**src/rtl/pat192_pkg.sv**
```systemverilog
// pat192_pkg: shared lane geometry, FSM encoding and lane value helper
package pat192_pkg;
  localparam int LANE_W = 12;
  localparam int LANES = 16;
  localparam int WORD_W = LANE_W * LANES;
  localparam logic [1:0] S_IDLE = 2'd0;
  localparam logic [1:0] S_RUN = 2'd1;
  localparam logic [1:0] S_GAP = 2'd2;
  function automatic logic [LANE_W-1:0] lane_val(input logic [11:0] seq, input logic [3:0] k);
    return seq * 12'd16 + {8'd0, k};
  endfunction
endpackage

```
**src/rtl/pat192_pace.sv**
```systemverilog
// pat192_pace: burst word counting and gap timing; gap_active means more gap cycles remain after this one
module pat192_pace (
  input  logic       clk,
  input  logic       reset,
  input  logic       clr,
  input  logic       xfer,
  input  logic [7:0] burst_len,
  input  logic [7:0] gap_len,
  output logic       burst_done,
  output logic       gap_active
);
  logic [7:0] bcnt_q, gcnt_q;
  assign burst_done = xfer && burst_len != 8'd0 && bcnt_q == burst_len - 8'd1;
  assign gap_active = gcnt_q != 8'd0;
  // burst counter advances on transfers only; gap counter loads on burst end and drains per cycle
  always_ff @(posedge clk or posedge reset) begin
    if (reset) begin
      bcnt_q <= '0;
      gcnt_q <= '0;
    end else if (clr) begin
      bcnt_q <= '0;
      gcnt_q <= '0;
    end else begin
      if (xfer) bcnt_q <= burst_done ? 8'd0 : bcnt_q + 8'd1;
      gcnt_q <= (burst_done && gap_len != 8'd0) ? gap_len - 8'd1 : gap_active ? gcnt_q - 8'd1 : gcnt_q;
    end
  end
endmodule

```
**src/rtl/pat192_sched.sv**
```systemverilog
// pat192_sched: paced 192-bit test pattern generator with optional timestamp words
module pat192_sched
  import pat192_pkg::*;
(
  input  logic              clk,
  input  logic              reset,
  input  logic              enable,
  input  logic [7:0]        burst_len,
  input  logic [7:0]        gap_len,
  input  logic [7:0]        ts_period,
  input  logic              full,
  output logic              push,
  output logic [WORD_W-1:0] data,
  output logic              sendtime,
  output logic [31:0]       sent_cnt,
  output logic              busy
);
  logic [1:0] state_q, state_d;
  logic [7:0] blen_q, glen_q, tsp_q, ts_cnt_q;
  logic [11:0] seq_q;
  logic [31:0] cyc_q, sent_q;
  logic start, xfer, ts_hit, burst_done, gap_active;
  assign start = state_q == S_IDLE && enable;
  assign xfer = state_q == S_RUN && !full;
  assign push = xfer;
  assign ts_hit = tsp_q != 8'd0 && ts_cnt_q == tsp_q - 8'd1;
  assign sendtime = state_q == S_RUN && ts_hit;
  assign busy = state_q != S_IDLE;
  assign sent_cnt = sent_q;
  pat192_pace u_pace (
    .clk(clk),
    .reset(reset),
    .clr(start),
    .xfer(xfer),
    .burst_len(blen_q),
    .gap_len(glen_q),
    .burst_done(burst_done),
    .gap_active(gap_active)
  );
  // next state: enable low always returns to IDLE; RUN drops into GAP only when a gap is configured
  always_comb begin
    state_d = state_q == S_IDLE ? (enable ? S_RUN : S_IDLE) :
              !enable ? S_IDLE :
              state_q == S_RUN ? ((burst_done && glen_q != 8'd0) ? S_GAP : S_RUN) :
              gap_active ? S_GAP : S_RUN;
  end
  // lane pattern from seq, with the low 36 bits replaced by the cycle count on timestamp words
  always_comb begin
    data = '0;
    for (int k = 0; k < LANES; k++) data[k*LANE_W +: LANE_W] = lane_val(seq_q, 4'(k));
    if (sendtime) data[35:0] = {4'd0, cyc_q};
  end
  // state, latched config, word index, timestamp phase and counters
  always_ff @(posedge clk or posedge reset) begin
    if (reset) begin
      state_q <= S_IDLE;
      blen_q <= '0;
      glen_q <= '0;
      tsp_q <= '0;
      ts_cnt_q <= '0;
      seq_q <= '0;
      cyc_q <= '0;
      sent_q <= '0;
    end else begin
      state_q <= state_d;
      cyc_q <= cyc_q + 32'd1;
      if (start) begin
        blen_q <= burst_len;
        glen_q <= gap_len;
        tsp_q <= ts_period;
      end
      if (start) ts_cnt_q <= '0;
      else if (xfer) ts_cnt_q <= ts_hit ? 8'd0 : ts_cnt_q + 8'd1;
      if (xfer) begin
        seq_q <= seq_q == 12'd255 ? 12'd0 : seq_q + 12'd1;
        sent_q <= sent_q + 32'd1;
      end
    end
  end
endmodule

```
**config.mk**
```make
export PLATFORM = asap7
export DESIGN_NAME = pat192_sched
export DESIGN_NICKNAME = d
export VERILOG_FILES = /design/src/rtl/pat192_pkg.sv /design/src/rtl/pat192_pace.sv /design/src/rtl/pat192_sched.sv
export SDC_FILE = /design/constraint.sdc
export NUM_CORES = 1
export LEC_CHECK = 0
export CORE_MARGIN = 1.5
export CORE_UTILIZATION = 28
export CORNER = TC
export DETAILED_ROUTE_END_ITERATION = 8
export DONT_BUFFER_PORTS = 1
export SLEW_MARGIN = 20
export SYNTH_ARGS = -nofsm -noshare
export SYNTH_HDL_FRONTEND = slang
export SYNTH_HIERARCHICAL = 1
export SYNTH_MINIMUM_KEEP_SIZE = 0
export SYNTH_SLANG_ARGS = --single-unit
```
**constraint.sdc**
```tcl
# times in ps, capacitances in fF
create_clock -name clk -period 1230 [get_ports clk]
set_input_delay 369 -clock clk [delete_from_list [all_inputs] [get_ports clk]]
set_output_delay 369 -clock clk [all_outputs]
set_load 1 [all_outputs]
```
**asap7_excerpts/config.mk**
```make
# Some lines of asap7/config.mk
# A value set with ?= is a default, which the design's own settings replace.
export DONT_USE_CELLS          = *x1p*_ASAP7* *xp*_ASAP7*
export DONT_USE_CELLS          += SDF* ICG*
export PLACE_DENSITY ?= 0.60
export MIN_ROUTING_LAYER       ?= M2
export MIN_CLK_ROUTING_LAYER   ?= M4
export MAX_ROUTING_LAYER       ?= M7
```
**asap7_excerpts/tech.lef**
```lef
# Some lines of asap7/lef/asap7_tech_1x_201209.lef
LAYER M2
  TYPE ROUTING ;
  DIRECTION HORIZONTAL ;
  WIDTH 0.018 ;
  PITCH 0.045 0.036 ;
END M2
LAYER M3
  TYPE ROUTING ;
  DIRECTION VERTICAL ;
  PITCH 0.036 ;
  WIDTH 0.018 ;
END M3
LAYER M4
  TYPE ROUTING ;
  DIRECTION HORIZONTAL ;
  PITCH 0.048 ;
  WIDTH 0.024 ;
END M4
LAYER M5
  TYPE ROUTING ;
  DIRECTION VERTICAL ;
  PITCH 0.048 ;
  WIDTH 0.024 ;
END M5
LAYER M6
  TYPE ROUTING ;
  DIRECTION HORIZONTAL ;
  PITCH 0.064 ;
  WIDTH 0.032 ;
END M6
LAYER M7
  TYPE ROUTING ;
  DIRECTION VERTICAL ;
  PITCH 0.064 ;
  WIDTH 0.032 ;
  TYPE ROUTING ;
  DIRECTION VERTICAL ;
END M7
# Some lines of asap7/lef/asap7sc7p5t_28_R_1x_220121a.lef
SITE asap7sc7p5t
  CLASS CORE ;
  SIZE 0.054 BY 0.270 ;
END asap7sc7p5t
```
**asap7_excerpts/setRC.tcl**
```tcl
# Some lines of asap7/setRC.tcl
# Resistance in kohm and capacitance in fF, per um of wire. Final timing uses extracted values instead.
set_layer_rc -layer M2 -resistance 4.62311E-02 -capacitance 1.84542E-01
set_layer_rc -layer M3 -resistance 3.63251E-02 -capacitance 1.53955E-01
set_layer_rc -layer M4 -resistance 2.03083E-02 -capacitance 1.89434E-01
set_layer_rc -layer M5 -resistance 1.93005E-02 -capacitance 1.71593E-01
set_layer_rc -layer M6 -resistance 1.18619E-02 -capacitance 1.76146E-01
set_layer_rc -layer M7 -resistance 1.25311E-02 -capacitance 1.47030E-01
set_wire_rc -signal -resistance 3.23151E-02 -capacitance 1.73323E-01
set_wire_rc -clock -resistance 5.13971E-02 -capacitance 1.44549E-01
```
**asap7_excerpts/cells.lib**
```liberty
/* Excerpt of the cell library that the flow read, with its values unchanged. It holds, for a
   selection of cell families, the type with the most instances after synthesis of run 1. It also
   covers part of the worst setup path after layout of run 1. Delay tables are given for some arcs
   of that path, cut to the rows and columns near its slews and loads. All files have the units and
   conditions of the first. Other cells, attributes and tables are omitted. */
/* asap7/lib/NLDM/asap7sc7p5t_INVBUF_RVT_TT_nldm_220122.lib.gz */
library (asap7sc7p5t_INVBUF_RVT_TT_nldm_211120) {
  delay_model : table_lookup;
  capacitive_load_unit (1,ff);
  leakage_power_unit : "1pW";
  time_unit : "1ps";
  voltage_unit : "1V";
  input_threshold_pct_fall : 50;
  input_threshold_pct_rise : 50;
  nom_temperature : 25;
  nom_voltage : 0.7;
  output_threshold_pct_fall : 50;
  output_threshold_pct_rise : 50;
  slew_lower_threshold_pct_fall : 10;
  slew_lower_threshold_pct_rise : 10;
  slew_upper_threshold_pct_fall : 90;
  slew_upper_threshold_pct_rise : 90;
  operating_conditions (PVT_0P7V_25C) {
    process : 1;
    temperature : 25;
    voltage : 0.7;
  }
  lu_table_template (delay_template_7x7_x1) {
    variable_1 : input_net_transition;
    variable_2 : total_output_net_capacitance;
  }
  cell (BUFx2_ASAP7_75t_R) {
    area : 0.0729;
    leakage_power () {
      value : 136.426;
    }
    pin (Y) {
      direction : output;
      function : "A";
      max_capacitance : 92.16;
    }
    pin (A) {
      direction : input;
      capacitance : 0.534279;
    }
  }
  cell (INVx1_ASAP7_75t_R) {
    area : 0.04374;
    leakage_power () {
      value : 51.1588;
    }
    pin (Y) {
      direction : output;
      function : "!A";
      max_capacitance : 46.08;
      timing () {
        related_pin : "A";
        timing_sense : negative_unate;
        timing_type : combinational;
        cell_rise (delay_template_7x7_x1) {
          index_1 ("20, 40, 80");
          index_2 ("5.76, 11.52");
          values ( \
            "32.4575, 55.0418", \
            "39.9619, 62.513", \
            "54.3196, 77.9532" \
          );
        }
      }
    }
    pin (A) {
      direction : input;
      capacitance : 0.619928;
    }
  }
}
/* asap7/lib/NLDM/asap7sc7p5t_SEQ_RVT_TT_nldm_220123.lib */
library (asap7sc7p5t_SEQ_RVT_TT_nldm_220123) {
  cell (DFFASRHQNx1_ASAP7_75t_R) {
    area : 0.37908;
    leakage_power () {
      value : 288.555;
    }
    pin (QN) {
      direction : output;
      function : "IQN";
      max_capacitance : 46.08;
    }
    pin (CLK) {
      direction : input;
      capacitance : 0.462899;
    }
    pin (D) {
      direction : input;
      capacitance : 0.561679;
    }
    pin (RESETN) {
      direction : input;
      capacitance : 0.73979;
    }
    pin (SETN) {
      direction : input;
      capacitance : 1.07945;
    }
    ff (IQN,IQNN) {
      clear : "!SETN";
      clocked_on : "CLK";
      next_state : "!D";
      preset : "!RESETN";
    }
  }
}
/* asap7/lib/NLDM/asap7sc7p5t_SIMPLE_RVT_TT_nldm_211120.lib.gz */
library (asap7sc7p5t_SIMPLE_RVT_TT_nldm_211120) {
  lu_table_template (delay_template_7x7_x1) {
    variable_1 : input_net_transition;
    variable_2 : total_output_net_capacitance;
  }
  cell (OR3x1_ASAP7_75t_R) {
    area : 0.08748;
    pin (Y) {
      direction : output;
      function : "(A) + (B) + (C)";
      max_capacitance : 46.08;
      timing () {
        related_pin : "C";
        timing_sense : positive_unate;
        timing_type : combinational;
        cell_fall (delay_template_7x7_x1) {
          index_1 ("5, 10");
          index_2 ("2.88, 5.76, 11.52");
          values ( \
            "37.4773, 47.77, 66.8839", \
            "38.621, 48.8835, 68.0187" \
          );
        }
      }
    }
    pin (A) {
      direction : input;
      capacitance : 0.591509;
    }
    pin (B) {
      direction : input;
      capacitance : 0.553062;
    }
    pin (C) {
      direction : input;
      capacitance : 0.553348;
    }
  }
}
```
# Cells and area after synthesis of run 1, for the excerpt's cell types
[synth_cells_by_type]
columns = ["lib_cell", "n", "area_um2"]
rows = [
  ["BUFx2", 161, 11.737],
  ["DFFASRHQNx1", 122, 46.248],
  ["INVx1", 113, 4.943],
  ["OR3x1", 43, 3.762],
  ["other types (35)", 384, 44.761],
  ["total", 823, 111.450],
]

# Slew, load and delay along the final worst setup path of run 1
# With extracted wires. A load is pins plus wire; the timer also models wire resistance, so a delay can differ from the table's value at that load.
[layout_launch]
path_type = "input-to-output"
port_arrival_ps = 369.0
[layout_arcs]
columns = ["lib_cell", "arc", "edge_in_out", "input_wire_delay_ps", "input_slew_ps", "fanout", "load_cap_fF", "cell_delay_ps"]
rows = [
  ["OR3x1", "C->Y", "fall->fall", 0.5, 1.7, 12, 8.15, 54.4],
  ["INVx1", "A->Y", "fall->rise", 1.2, 64.7, 10, 10.32, 65.9],
]
[layout_path_end]
arrival_ps = 494.5
required_time_ps = 861.0
slack_ps = 366.5

==> key figures, run 1 <==
Timing
  • Crit share post-route: 0.702
  • Clock period minus worst slack: 864 ps
  • Setup-failing EPs final: 0
  • Total negative slack: 0 ps
  • Worst-Margin Slew: approximately 240 ps
  • Max transition margin: 0.251
  • RSZ-0062 raised after global routing: no
  • Fmax: around 1200 MHz
  • Slew Limit Fails: 0
  • Hold Fails Final Rpt: 0
  • Clk_skew: about 5.6 ps

Placed design
  • Post-detail-place hpwl: 1640 um
  • Placer Congestion: between 0.5 and 0.6
  • I/O Buffers: 0

Clock tree
  • Post-CTS sizing: 0
  • Post-CTS Setup Repair Bufs: 0
  • CTS Buffer Depth: 2
  • CTS tree: done
  • Clock latency on the worst-skew pair: 84 ps
  • H-Tree Depth: 4
  • Inserted Clock Buffers: 17
  • Hold buffers post-CTS: 0
  • Clk sinks: 122
  • Clock root buffer: BUFx4
  • Reg clk slew, reported paths: 15 ps

Yosys
  • Distinct cells, synth: 39
  • Top_reg_cell synth: DFFASRHQNx1
  • Cell count after synthesis: 823
  • Mapped Area: 111 um^2
  • Async SR Flop Fraction: 1.00
  • Post-synth top area cell: DFFASRHQNx1
  • Mapped Avg Cell Area: ~0.14 um^2
  • Area share of the largest cell type after synthesis: 0.415
  • FF+latch count, synth: roughly 120
  • Area contributors post-synth: DFFASRHQNx1, BUFx2, XNOR2x2
  • Sequential area share after synthesis: 0.415
  • YS warnings: 33

Global routing
  • Largest net degree at the start of global routing: 72
  • Number of global-route vias before repair: 5898
  • Overall global routing resource usage: 0.0481
  • Total gr overflow: 0
  • First-pass GRT wire length: between 3000 and 4000 um

Worst setup path
  • CP Max Fanout: 12
  • Startpoint types: input pin
  • Critical path cell sequence: OR3x1, INVx1
  • Slowest stage delay, CP: approximately 66 ps
  • Setup CP Type: input pin to primary output
  • Critical path buffers and inverters: 1
  • R2r setup slk: 747 ps
  • CP delay by family, top: buffers and inverters
  • Slowest CP cell: INVx1
  • WP data required: 861 ps
  • Crit path DAT: between 400 and 500 ps
  • Crit. End Element: primary output

Floorplanning
  • Die area: 527 um^2
  • Ports: 255
  • Starting Density: 0.284
  • DIE HEIGHT: 23.0 um
  • DIE WIDTH: around 23 um
  • Area of the core: 393 um^2
  • Core Rows: 73

Pwr
  • NetSw: 0.000143 W
  • VDD IR-drop max: 0.000984 V
  • Power Density: around 3300 nW/um^2
  • Logic pwr share: 0.340
  • Flop pwr share: 0.334
  • Switching share of total power: 0.375
  • Clock share of power: 0.326
  • Leak: 75.8 nW
  • Internal: 0.000237 W

Finish
  • Nets@finish: 879
  • Fillcell total: 1793
  • Share of layout cells above drive strength 1: 0.294
  • Fin util: 0.296
  • Area Overhead vs Synth: 4.38%
  • N_diodes: 0

Detailed routing
  • DRT iter0 DRCs: 140
  • Vias per cell: 6.41
  • Routed Antenna Nets: 0
  • Final wirelength: 2100 um
  • Via count: ~6500
  • Routed WL per cell: 2.08 um
  • # DRC: 0
  • 1st-pass router iterations: 4

Run
  • Max cap viols: 0

Worst hold path
  • Hold Crit Class: flop to flop

Run status
  • Status: complete, no violations
## cell type report
cell class | count | area (um^2) | area share
Clock buffer | 20 | 3.89 | 0.0335
Clock inverter | 12 | 1.11 | 0.00952
Inverter | 113 | 4.97 | 0.0427
Multi-Input combinational cell | 418 | 47.7 | 0.410
Sequential cell | 122 | 46.2 | 0.398
Tap cell | 146 | 4.26 | 0.0366
Tie cell | 174 | 7.61 | 0.0654
Timing Repair Buffer | 5 | 0.554 | 0.00476
## synthesized netlist by cell type (2+ instances only)
master	count
NOR3x1	3
AO21x1	18
DFFASRHQNx1	122
OR3x1	43
BUFx3	3
OA22x2	2
AO211x2	2
AND4x1	6
AO21x2	3
INVx1	113
AND5x1	2
AND2x2	35
TIEHIx1	2
BUFx2	161
XOR2x2	13
OA211x2	9
NAND2x1	21
OAI21x1	19
XNOR2x1	5
OR2x2	29
AO31x2	8
NAND3x1	3
XNOR2x2	56
AOI21x1	7
OA21x2	53
OA31x2	3
AND3x1	14
OR4x1	15
BUFx6f	3
NOR2x1	26
OR5x1	11
AOI211x1	3
AO32x1	4
## through the flow
| stage | area, um^2 | hold WS [ps] | std cells | setup WS, ps | power [W] |
|---|---|---|---|---|---|
| after CTS | 116 | 65.0 | 1010 | 365 | 0.000385 |
| final | 116 | 64.8 | 1010 | 366 | 0.000380 |
| after global placement | 111 | 64.7 | 976 | 368 | 0.000259 |
| after global routing | 116 | 67.4 | 1010 | 348 | 0.000397 |
| after detailed placement | 111 | 65.1 | 978 | 365 | 0.000260 |
| after floorplan | 119 | 59.0 | 994 | 424 | 0.000295 |
## routing by layer
layer  GRT usage  vias to the layer above  routed length, um
M1             -                     2398                  -
M6             0                        0                  0
M4        0.0207                      140                196
M3        0.0907                      379                969
M5        0.0151                        0                 87
M7             0                        -                  0
M2         0.110                     3557                848
## state kept, by name (all words and copies together) (netlist names)
signal         flops
blen_q             8
cyc_q             32
glen_q             8
sent_cnt          32
seq_q              8
state_q            2
ts_cnt_q           8
tsp_q              8
u_pace/bcnt_q      8
u_pace/gcnt_q      8
## final timing paths
path	end	startpoint	depth (start not counted)
worst max-delay path	push	full	2
worst min-delay path	cyc_q[24]$_DFF_PP0_	cyc_q[24]$_DFF_PP0_	1
worst max register to register	u_pace/gcnt_q[5]$_DFFE_PP0P_	state_q[1]$_DFF_PP0_	9
worst min register to register	cyc_q[24]$_DFF_PP0_	cyc_q[24]$_DFF_PP0_	1
max in group asynchronous	cyc_q[31]$_DFF_PP0_	reset	2
min in group asynchronous	blen_q[2]$_DFFE_PP0P_	reset	1
## cells by family after synthesis
group | count (synthesis) | share of synthesized area
and+or+nand+nor | 209 | 0.174
buffers and inverters | 280 | 0.156
xor gates and xnor gates | 74 | 0.107
other | 3 | 0.00118
DFF | 122 | 0.415
AOI/OAI and AO/OA | 135 | 0.146
## power groups by stage
stage | combinational, W | sequential [W] | clock [W]
floorplan | 0.000168 | 0.000127 | 0
global placement | 0.000131 | 0.000129 | 0
detailed placement | 0.000131 | 0.000129 | 0
CTS | 0.000131 | 0.000127 | 0.000126
global route | 0.000138 | 0.000128 | 0.000130
finish | 0.000129 | 0.000127 | 0.000124
## layout by cell type, fill, tap and decap left out, types with 11 or more instances in the layout
master         n
TIEHIx1      152
DFFASRHQNx1  122
INVx1        112
XNOR2x2       56
OA21x2        53
OR3x1         43
AND2x2        35
OR2x2         29
NOR2x1        26
TIELOx1       22
NAND2x1       21
OAI21x1       19
AO21x1        18
BUFx10        16
OR4x1         15
AND3x1        14
XOR2x2        13
OR5x1         11
(Power assumes the default switching activity.)
==> run 2: changes to the inputs <==
Settings changed: ABC_AREA from default to 1.
Clock period 1230 ps to 880 ps, I/O delays scaled along.
==> run 2 against run 1 <==
  * First-iteration DRC count down 7.1%
  * Wire length is 17% higher
  * Die area up 13%
  * Global-route usage up 0.32 points
  * Cell count rose by 18%
  * Critical path type is now flop to primary output
==> key figures, run 2 <==
Worst setup path
  • Crit path DAT: 523 ps
  • R2r setup slk: ~400 ps
  • CP startpoint: tsp_q[1]$_DFFE_PP0P_
  • Worst flop-to-flop path startpoint: state_q[0]$_DFF_PP0_
  • WP data required: 616 ps
  • Path depth of the worst reg2reg path: 13
  • Startpoint types: flop
  • CP endpoint: data[12]
  • Crit. End Element: primary output
  • Setup CP Type: flop to primary output
  • Reg2reg end: u_pace/gcnt_q[6]$_DFFE_PP0P_
  • CP Max Fanout: 21

Floorplanning
  • Area of the core: 450 um^2
  • DIE WIDTH: 24.4 um
  • Starting Density: 0.286
  • DIE HEIGHT: 24.4 um
  • Die area: 597 um^2
  • Ports: between 200 and 300
  • Core Rows: 78

Global routing
  • Total gr overflow: 0
  • M4 Use GR: 0.0279
  • Gr busiest metal: M2
  • Overall global routing resource usage: 0.0513
  • Largest net degree at the start of global routing: just over 60
  • M2 Use GR: 0.106
  • GRT M3 Usage: 0.0966
  • First-pass GRT wire length: 3770 um
  • Number of global-route vias before repair: 6945

Pwr
  • Leak: 91.5 nW
  • Power Density: 4680 nW/um^2
  • VDD IR-drop max: 0.00243 V

Yosys
  • Mapped Area: roughly 130 um^2
  • Sequential area share after synthesis: 0.360
  • Async SR Flop Fraction: 1.00
  • YS warnings: 33
  • Mapped Avg Cell Area: 0.129 um^2
  • FF+latch count, synth: ~120
  • Most numerous cell in the Yosys netlist: BUFx2
  • Top_reg_cell synth: DFFASRHQNx1
  • Distinct cells, synth: 39
  • Post-synth top area cell: DFFASRHQNx1
  • Cell count after synthesis: 996
  • Commonest cells post-synth: BUFx2, INVx1, DFFASRHQNx1, NAND2x1, NOR2x1
  • Area contributors post-synth: DFFASRHQNx1, BUFx2, XOR2x2
  • Area share of the largest cell type after synthesis: 0.360

Detailed routing
  • DRT iter0 DRCs: 130
  • 1st-pass router iterations: 4
  • Routed WL per cell: 2.06 um
  • Final wirelength: 2460 um
  • Routed M2 length: 926 um
  • Vias per cell: around 6.2
  • # DRC: 0
  • M4 WL: 240 um
  • WL M3: 1140 um
  • Routed Antenna Nets: 0
  • Via count: 7446

Run status
  • Status: complete, no violations

Worst hold path
  • Hold path startpoint: sent_cnt[16]$_DFFE_PP0P_
  • Hold Crit Class: flop to flop
  • Hold path cells: 1

Clock tree
  • Clock root buffer: BUFx8
  • Clk sinks: 122
  • Post-CTS sizing: 0
  • CTS tree: done
  • CTS Buffer Depth: 2
  • Post-CTS Setup Repair Bufs: 0
  • H-Tree Depth: 4
  • Inserted Clock Buffers: 17
  • Reg clk slew, reported paths: around 12 ps
  • Clock latency on the worst-skew pair: 85 ps
  • Hold buffers post-CTS: 0

Finish
  • Area Overhead vs Synth: 5.52%
  • N_diodes: 0
  • Nets@finish: 1051
  • Share of layout cells above drive strength 1: 0.195
  • Fillcell total: 2081
  • Most frequent cells in the layout: INVx1, TIEHIx1, DFFASRHQNx1

Timing
  • Clk_skew: roughly 9.8 ps
  • Fmax: around 1300 MHz
  • Max transition margin: 0.328
  • RSZ-0062 raised after global routing: no
  • Slew Limit Fails: 0
  • Setup-failing EPs final: 0
  • Hold Fails Final Rpt: 0
  • Worst-Margin Slew: 215 ps
  • Total negative slack: 0 ps
  • Clock period minus worst slack: 787 ps
  • Hold slack: 56.3 ps
  • Crit share post-route: 0.894

Placed design
  • Placer Congestion: between 0.5 and 0.6
  • I/O Buffers: 0
  • Post-detail-place hpwl: 1910 um

Run
  • Max cap viols: 0
==> run 2: worst min-delay path by stage <==
stage / endpoint
finish: sent_cnt[16]$_DFFE_PP0P_
global route: sent_cnt[16]$_DFFE_PP0P_
CTS: sent_cnt[16]$_DFFE_PP0P_
detailed placement: sent_cnt[16]$_DFFE_PP0P_
global placement: sent_cnt[16]$_DFFE_PP0P_
floorplan: cyc_q[0]$_DFF_PP0_
==> run 2: cell families after synthesis <==
group,synth area share
flops,0.360
xor+xnor,0.0873
other cells,0.00102
compound gates,0.108
simple gates,0.290
buf+inv,0.154
==> run 2: power by group <==
part | internal (W) | total, W | switching (W) | leakage [nW]
combinational | 0.0000736 | 0.000215 | 0.000141 | 60.5
clock | 0.000166 | 0.000249 | 0.0000833 | 11.3
sequential | 0.000149 | 0.000171 | 0.0000213 | 19.6
==> run 2: layout make-up <==
type                    count  area, um^2  share of cell area
tie cells                 174        7.61              0.0561
multi-input cells         545        62.4               0.460
well taps                 156        4.55              0.0335
inverters                 159        7.10              0.0523
clock buffers              26        6.85              0.0505
clock inverters             6       0.554             0.00408
repair buffers              4       0.350             0.00258
flip-flops and latches    122        46.2               0.341
==> run 2: layer usage <==
layer / share of wire / vias up
M5: 0.061 / 2
M1: - / 2813
M6: 0 / 2
M2: 0.38 / 4066
M4: 0.098 / 108
M7: 0 / -
M3: 0.46 / 455
==> run 2: worst max-delay path: stages (launching register included) <==
cell and delay (ps):
DFFASRHQNx1 85, NAND2x2 43, NOR2x2 31, NAND2x2 19, AND3x4 29, NOR2x2 13
NAND2x2 16, NOR3x1 17, BUFx3 49, NAND2x1 88, INVx2 30, NAND2x1 20
==> run 2: through the flow <==
step | power [W] | util | cells | setup slack (ps) | instance area (um^2)
6_report | 0.000635 | 0.301 | 1192 | 93.0 | 136
5_1_grt | 0.000663 | 0.301 | 1192 | 60.0 | 136
4_1_cts | 0.000642 | 0.301 | 1192 | 77.9 | 136
3_5_place_dp | 0.000389 | 0.285 | 1160 | 167 | 128
3_3_place_gp | 0.000388 | 0.285 | 1160 | 172 | 128
2_1_floorplan | 0.000434 | - | 1167 | 257 | 136
==> run 3: changes to the inputs <==
Settings changed: REMOVE_ABC_BUFFERS from default to 1.
==> run 3 against run 2 <==
  * Core utilization barely moved
  * Wire length fell by 0.89%
  * Clock power barely moved
  * Critical path type unchanged
  * Largest cell class unchanged
==> key figures, run 3 (same netlist as run 2, synthesis figures left out) <==
Floorplanning
  • Die area: roughly 600 um^2
  • Ports: roughly 260
  • Core Rows: 78
  • DIE HEIGHT: 24.4 um
  • Starting Density: 0.286
  • DIE WIDTH: ~24 um
  • Area of the core: 450 um^2

Pwr
  • Clock share of power: 0.389
  • Flop pwr share: 0.269
  • Power Density: 4660 nW/um^2
  • Leak: 91.6 nW
  • VDD IR-drop max: ~0.0029 V
  • Switching share of total power: 0.389
  • Logic pwr share: 0.342
  • NetSw: around 0.00025 W
  • Internal: 0.000387 W

Timing
  • Fmax: 1270 MHz
  • Clock period minus worst slack: 785 ps
  • Clk_skew: around 6.1 ps
  • Setup-failing EPs final: 0
  • Max transition margin: 0.350
  • Total negative slack: 0 ps
  • Hold Fails Final Rpt: 0
  • RSZ-0062 raised after global routing: no
  • Crit share post-route: 0.892
  • Hold slack: 58.3 ps
  • Worst-Margin Slew: 208 ps
  • Slew Limit Fails: 0

Detailed routing
  • Vias per cell: 6.25
  • Final wirelength: around 2400 um
  • Via count: 7451
  • Routed Antenna Nets: 0
  • DRT iter0 DRCs: 164
  • 1st-pass router iterations: 2
  • # DRC: 0
  • Routed WL per cell: 2.04 um

Clock tree
  • Clock root buffer: BUFx8
  • Clock latency on the worst-skew pair: roughly 80 ps
  • Inserted Clock Buffers: 17
  • Reg clk slew, reported paths: 12 ps
  • Post-CTS Setup Repair Bufs: 0
  • Hold buffers post-CTS: 0
  • Clk sinks: 122
  • CTS Buffer Depth: 2
  • CTS tree: done
  • Post-CTS sizing: 0
  • H-Tree Depth: 4

Run status
  • Status: complete, no violations

Finish
  • Area Overhead vs Synth: 5.59%
  • N_diodes: 0
  • Most frequent cells in the layout: INVx1, TIEHIx1, DFFASRHQNx1
  • Post-Layout Cell Count: 1193
  • Share of layout cells above drive strength 1: 0.196
  • Nets@finish: ~1100
  • Fillcell total: 2060

Worst hold path
  • Hold Crit Class: flop to flop
  • Hold path cells: 1

Global routing
  • Overall global routing resource usage: 0.0500
  • Total gr overflow: 0
  • First-pass GRT wire length: 3760 um
  • Number of global-route vias before repair: 6948
  • Largest net degree at the start of global routing: 98

Placed design
  • I/O Buffers: 0
  • Placer Congestion: approximately 0.55
  • Post-detail-place hpwl: 1920 um
  • Dpl cells: ~1200

Worst setup path
  • Slowest stage delay, CP: between 80 and 90 ps
  • CP most frequent cell: NAND2x2
  • Setup CP Type: flop to primary output
  • R2r setup slk: 401 ps
  • Worst flop-to-flop path startpoint: state_q[0]$_DFF_PP0_
  • Slowest CP cell: NAND2x1
  • CP endpoint: data[25]
  • Crit. End Element: primary output
  • CP startpoint: tsp_q[1]$_DFFE_PP0P_
  • CP delay by family, top: simple AND/OR/NAND/NOR gates
  • WP data required: 616 ps
  • Path depth of the worst reg2reg path: 14
  • Crit path DAT: between 500 and 600 ps
  • Critical path buffers and inverters: 2
  • Startpoint types: flop
  • Reg2reg end: u_pace/gcnt_q[6]$_DFFE_PP0P_
  • CP Max Fanout: 21
  • WP depth: 11
  • Critical path cell sequence: NAND2x2, NOR2x2, NAND2x2, AND3x4, NOR2x2, NAND2x2, NOR3x1, BUFx3, NAND2x1, INVx2, NAND2x1

Run
  • Max cap viols: 0
run 3: cell type report:
cell class	count	area, um^2	area share
multi-input combinational	545	62.4	0.460
sequential	122	46.2	0.341
tie	174	7.61	0.0561
inverter	159	7.10	0.0523
clock buffer	25	6.75	0.0497
tap	156	4.55	0.0335
clock inverter	7	0.598	0.00440
timing repair buffer	5	0.496	0.00365
run 3: metrics by stage:
stage / area (um^2) / util / total power [W] / setup WS [ps]
CTS: 136 / 0.301 / 0.000640 / 86.9
detailed placement: 128 / 0.285 / 0.000392 / 170
finish: 136 / 0.301 / 0.000633 / 94.8
global placement: 128 / 0.285 / 0.000390 / 175
floorplan: 123 / - / 0.000367 / 131
global route: 136 / 0.301 / 0.000662 / 65.5
run 3: worst reg2reg max path, delay by kind of cell (launching register included):
family | cells | stage delay (ps)
DFF | 1 | 82
and+or+nand+nor | 8 | 222
buffers and inverters | 1 | 41
AOI/OAI and AO/OA | 5 | 113
run 3: worst min-delay path by stage:
stage	start	to	slack [ps]
floorplan	cyc_q[0]$_DFF_PP0_	cyc_q[0]$_DFF_PP0_	55
global placement	sent_cnt[16]$_DFFE_PP0P_	sent_cnt[16]$_DFFE_PP0P_	57
detailed placement	cyc_q[0]$_DFF_PP0_	cyc_q[0]$_DFF_PP0_	57
CTS	sent_cnt[16]$_DFFE_PP0P_	sent_cnt[16]$_DFFE_PP0P_	58
global route	sent_cnt[16]$_DFFE_PP0P_	sent_cnt[16]$_DFFE_PP0P_	62
finish	sent_cnt[16]$_DFFE_PP0P_	sent_cnt[16]$_DFFE_PP0P_	58
run 3: power by group through the flow:
| stage | sequential (W) | clock, W | combinational [W] |
|---|---|---|---|
| 3_3_place_gp | 0.000173 | 0 | 0.000218 |
| 6_report | 0.000170 | 0.000246 | 0.000216 |
| 4_1_cts | 0.000171 | 0.000250 | 0.000220 |
| 2_1_floorplan | 0.000171 | 0 | 0.000196 |
| 3_5_place_dp | 0.000173 | 0 | 0.000219 |
| 5_1_grt | 0.000172 | 0.000256 | 0.000233 |
run 3: metal layers:
metal | global-route usage | up-vias | routed length, um
M7 | 0 | - | 0
M6 | 0 | 0 | 0
M5 | 0.0201 | 0 | 135
M4 | 0.0303 | 123 | 296
M3 | 0.0888 | 456 | 1080
M2 | 0.109 | 4057 | 929
M1 | - | 2815 | -
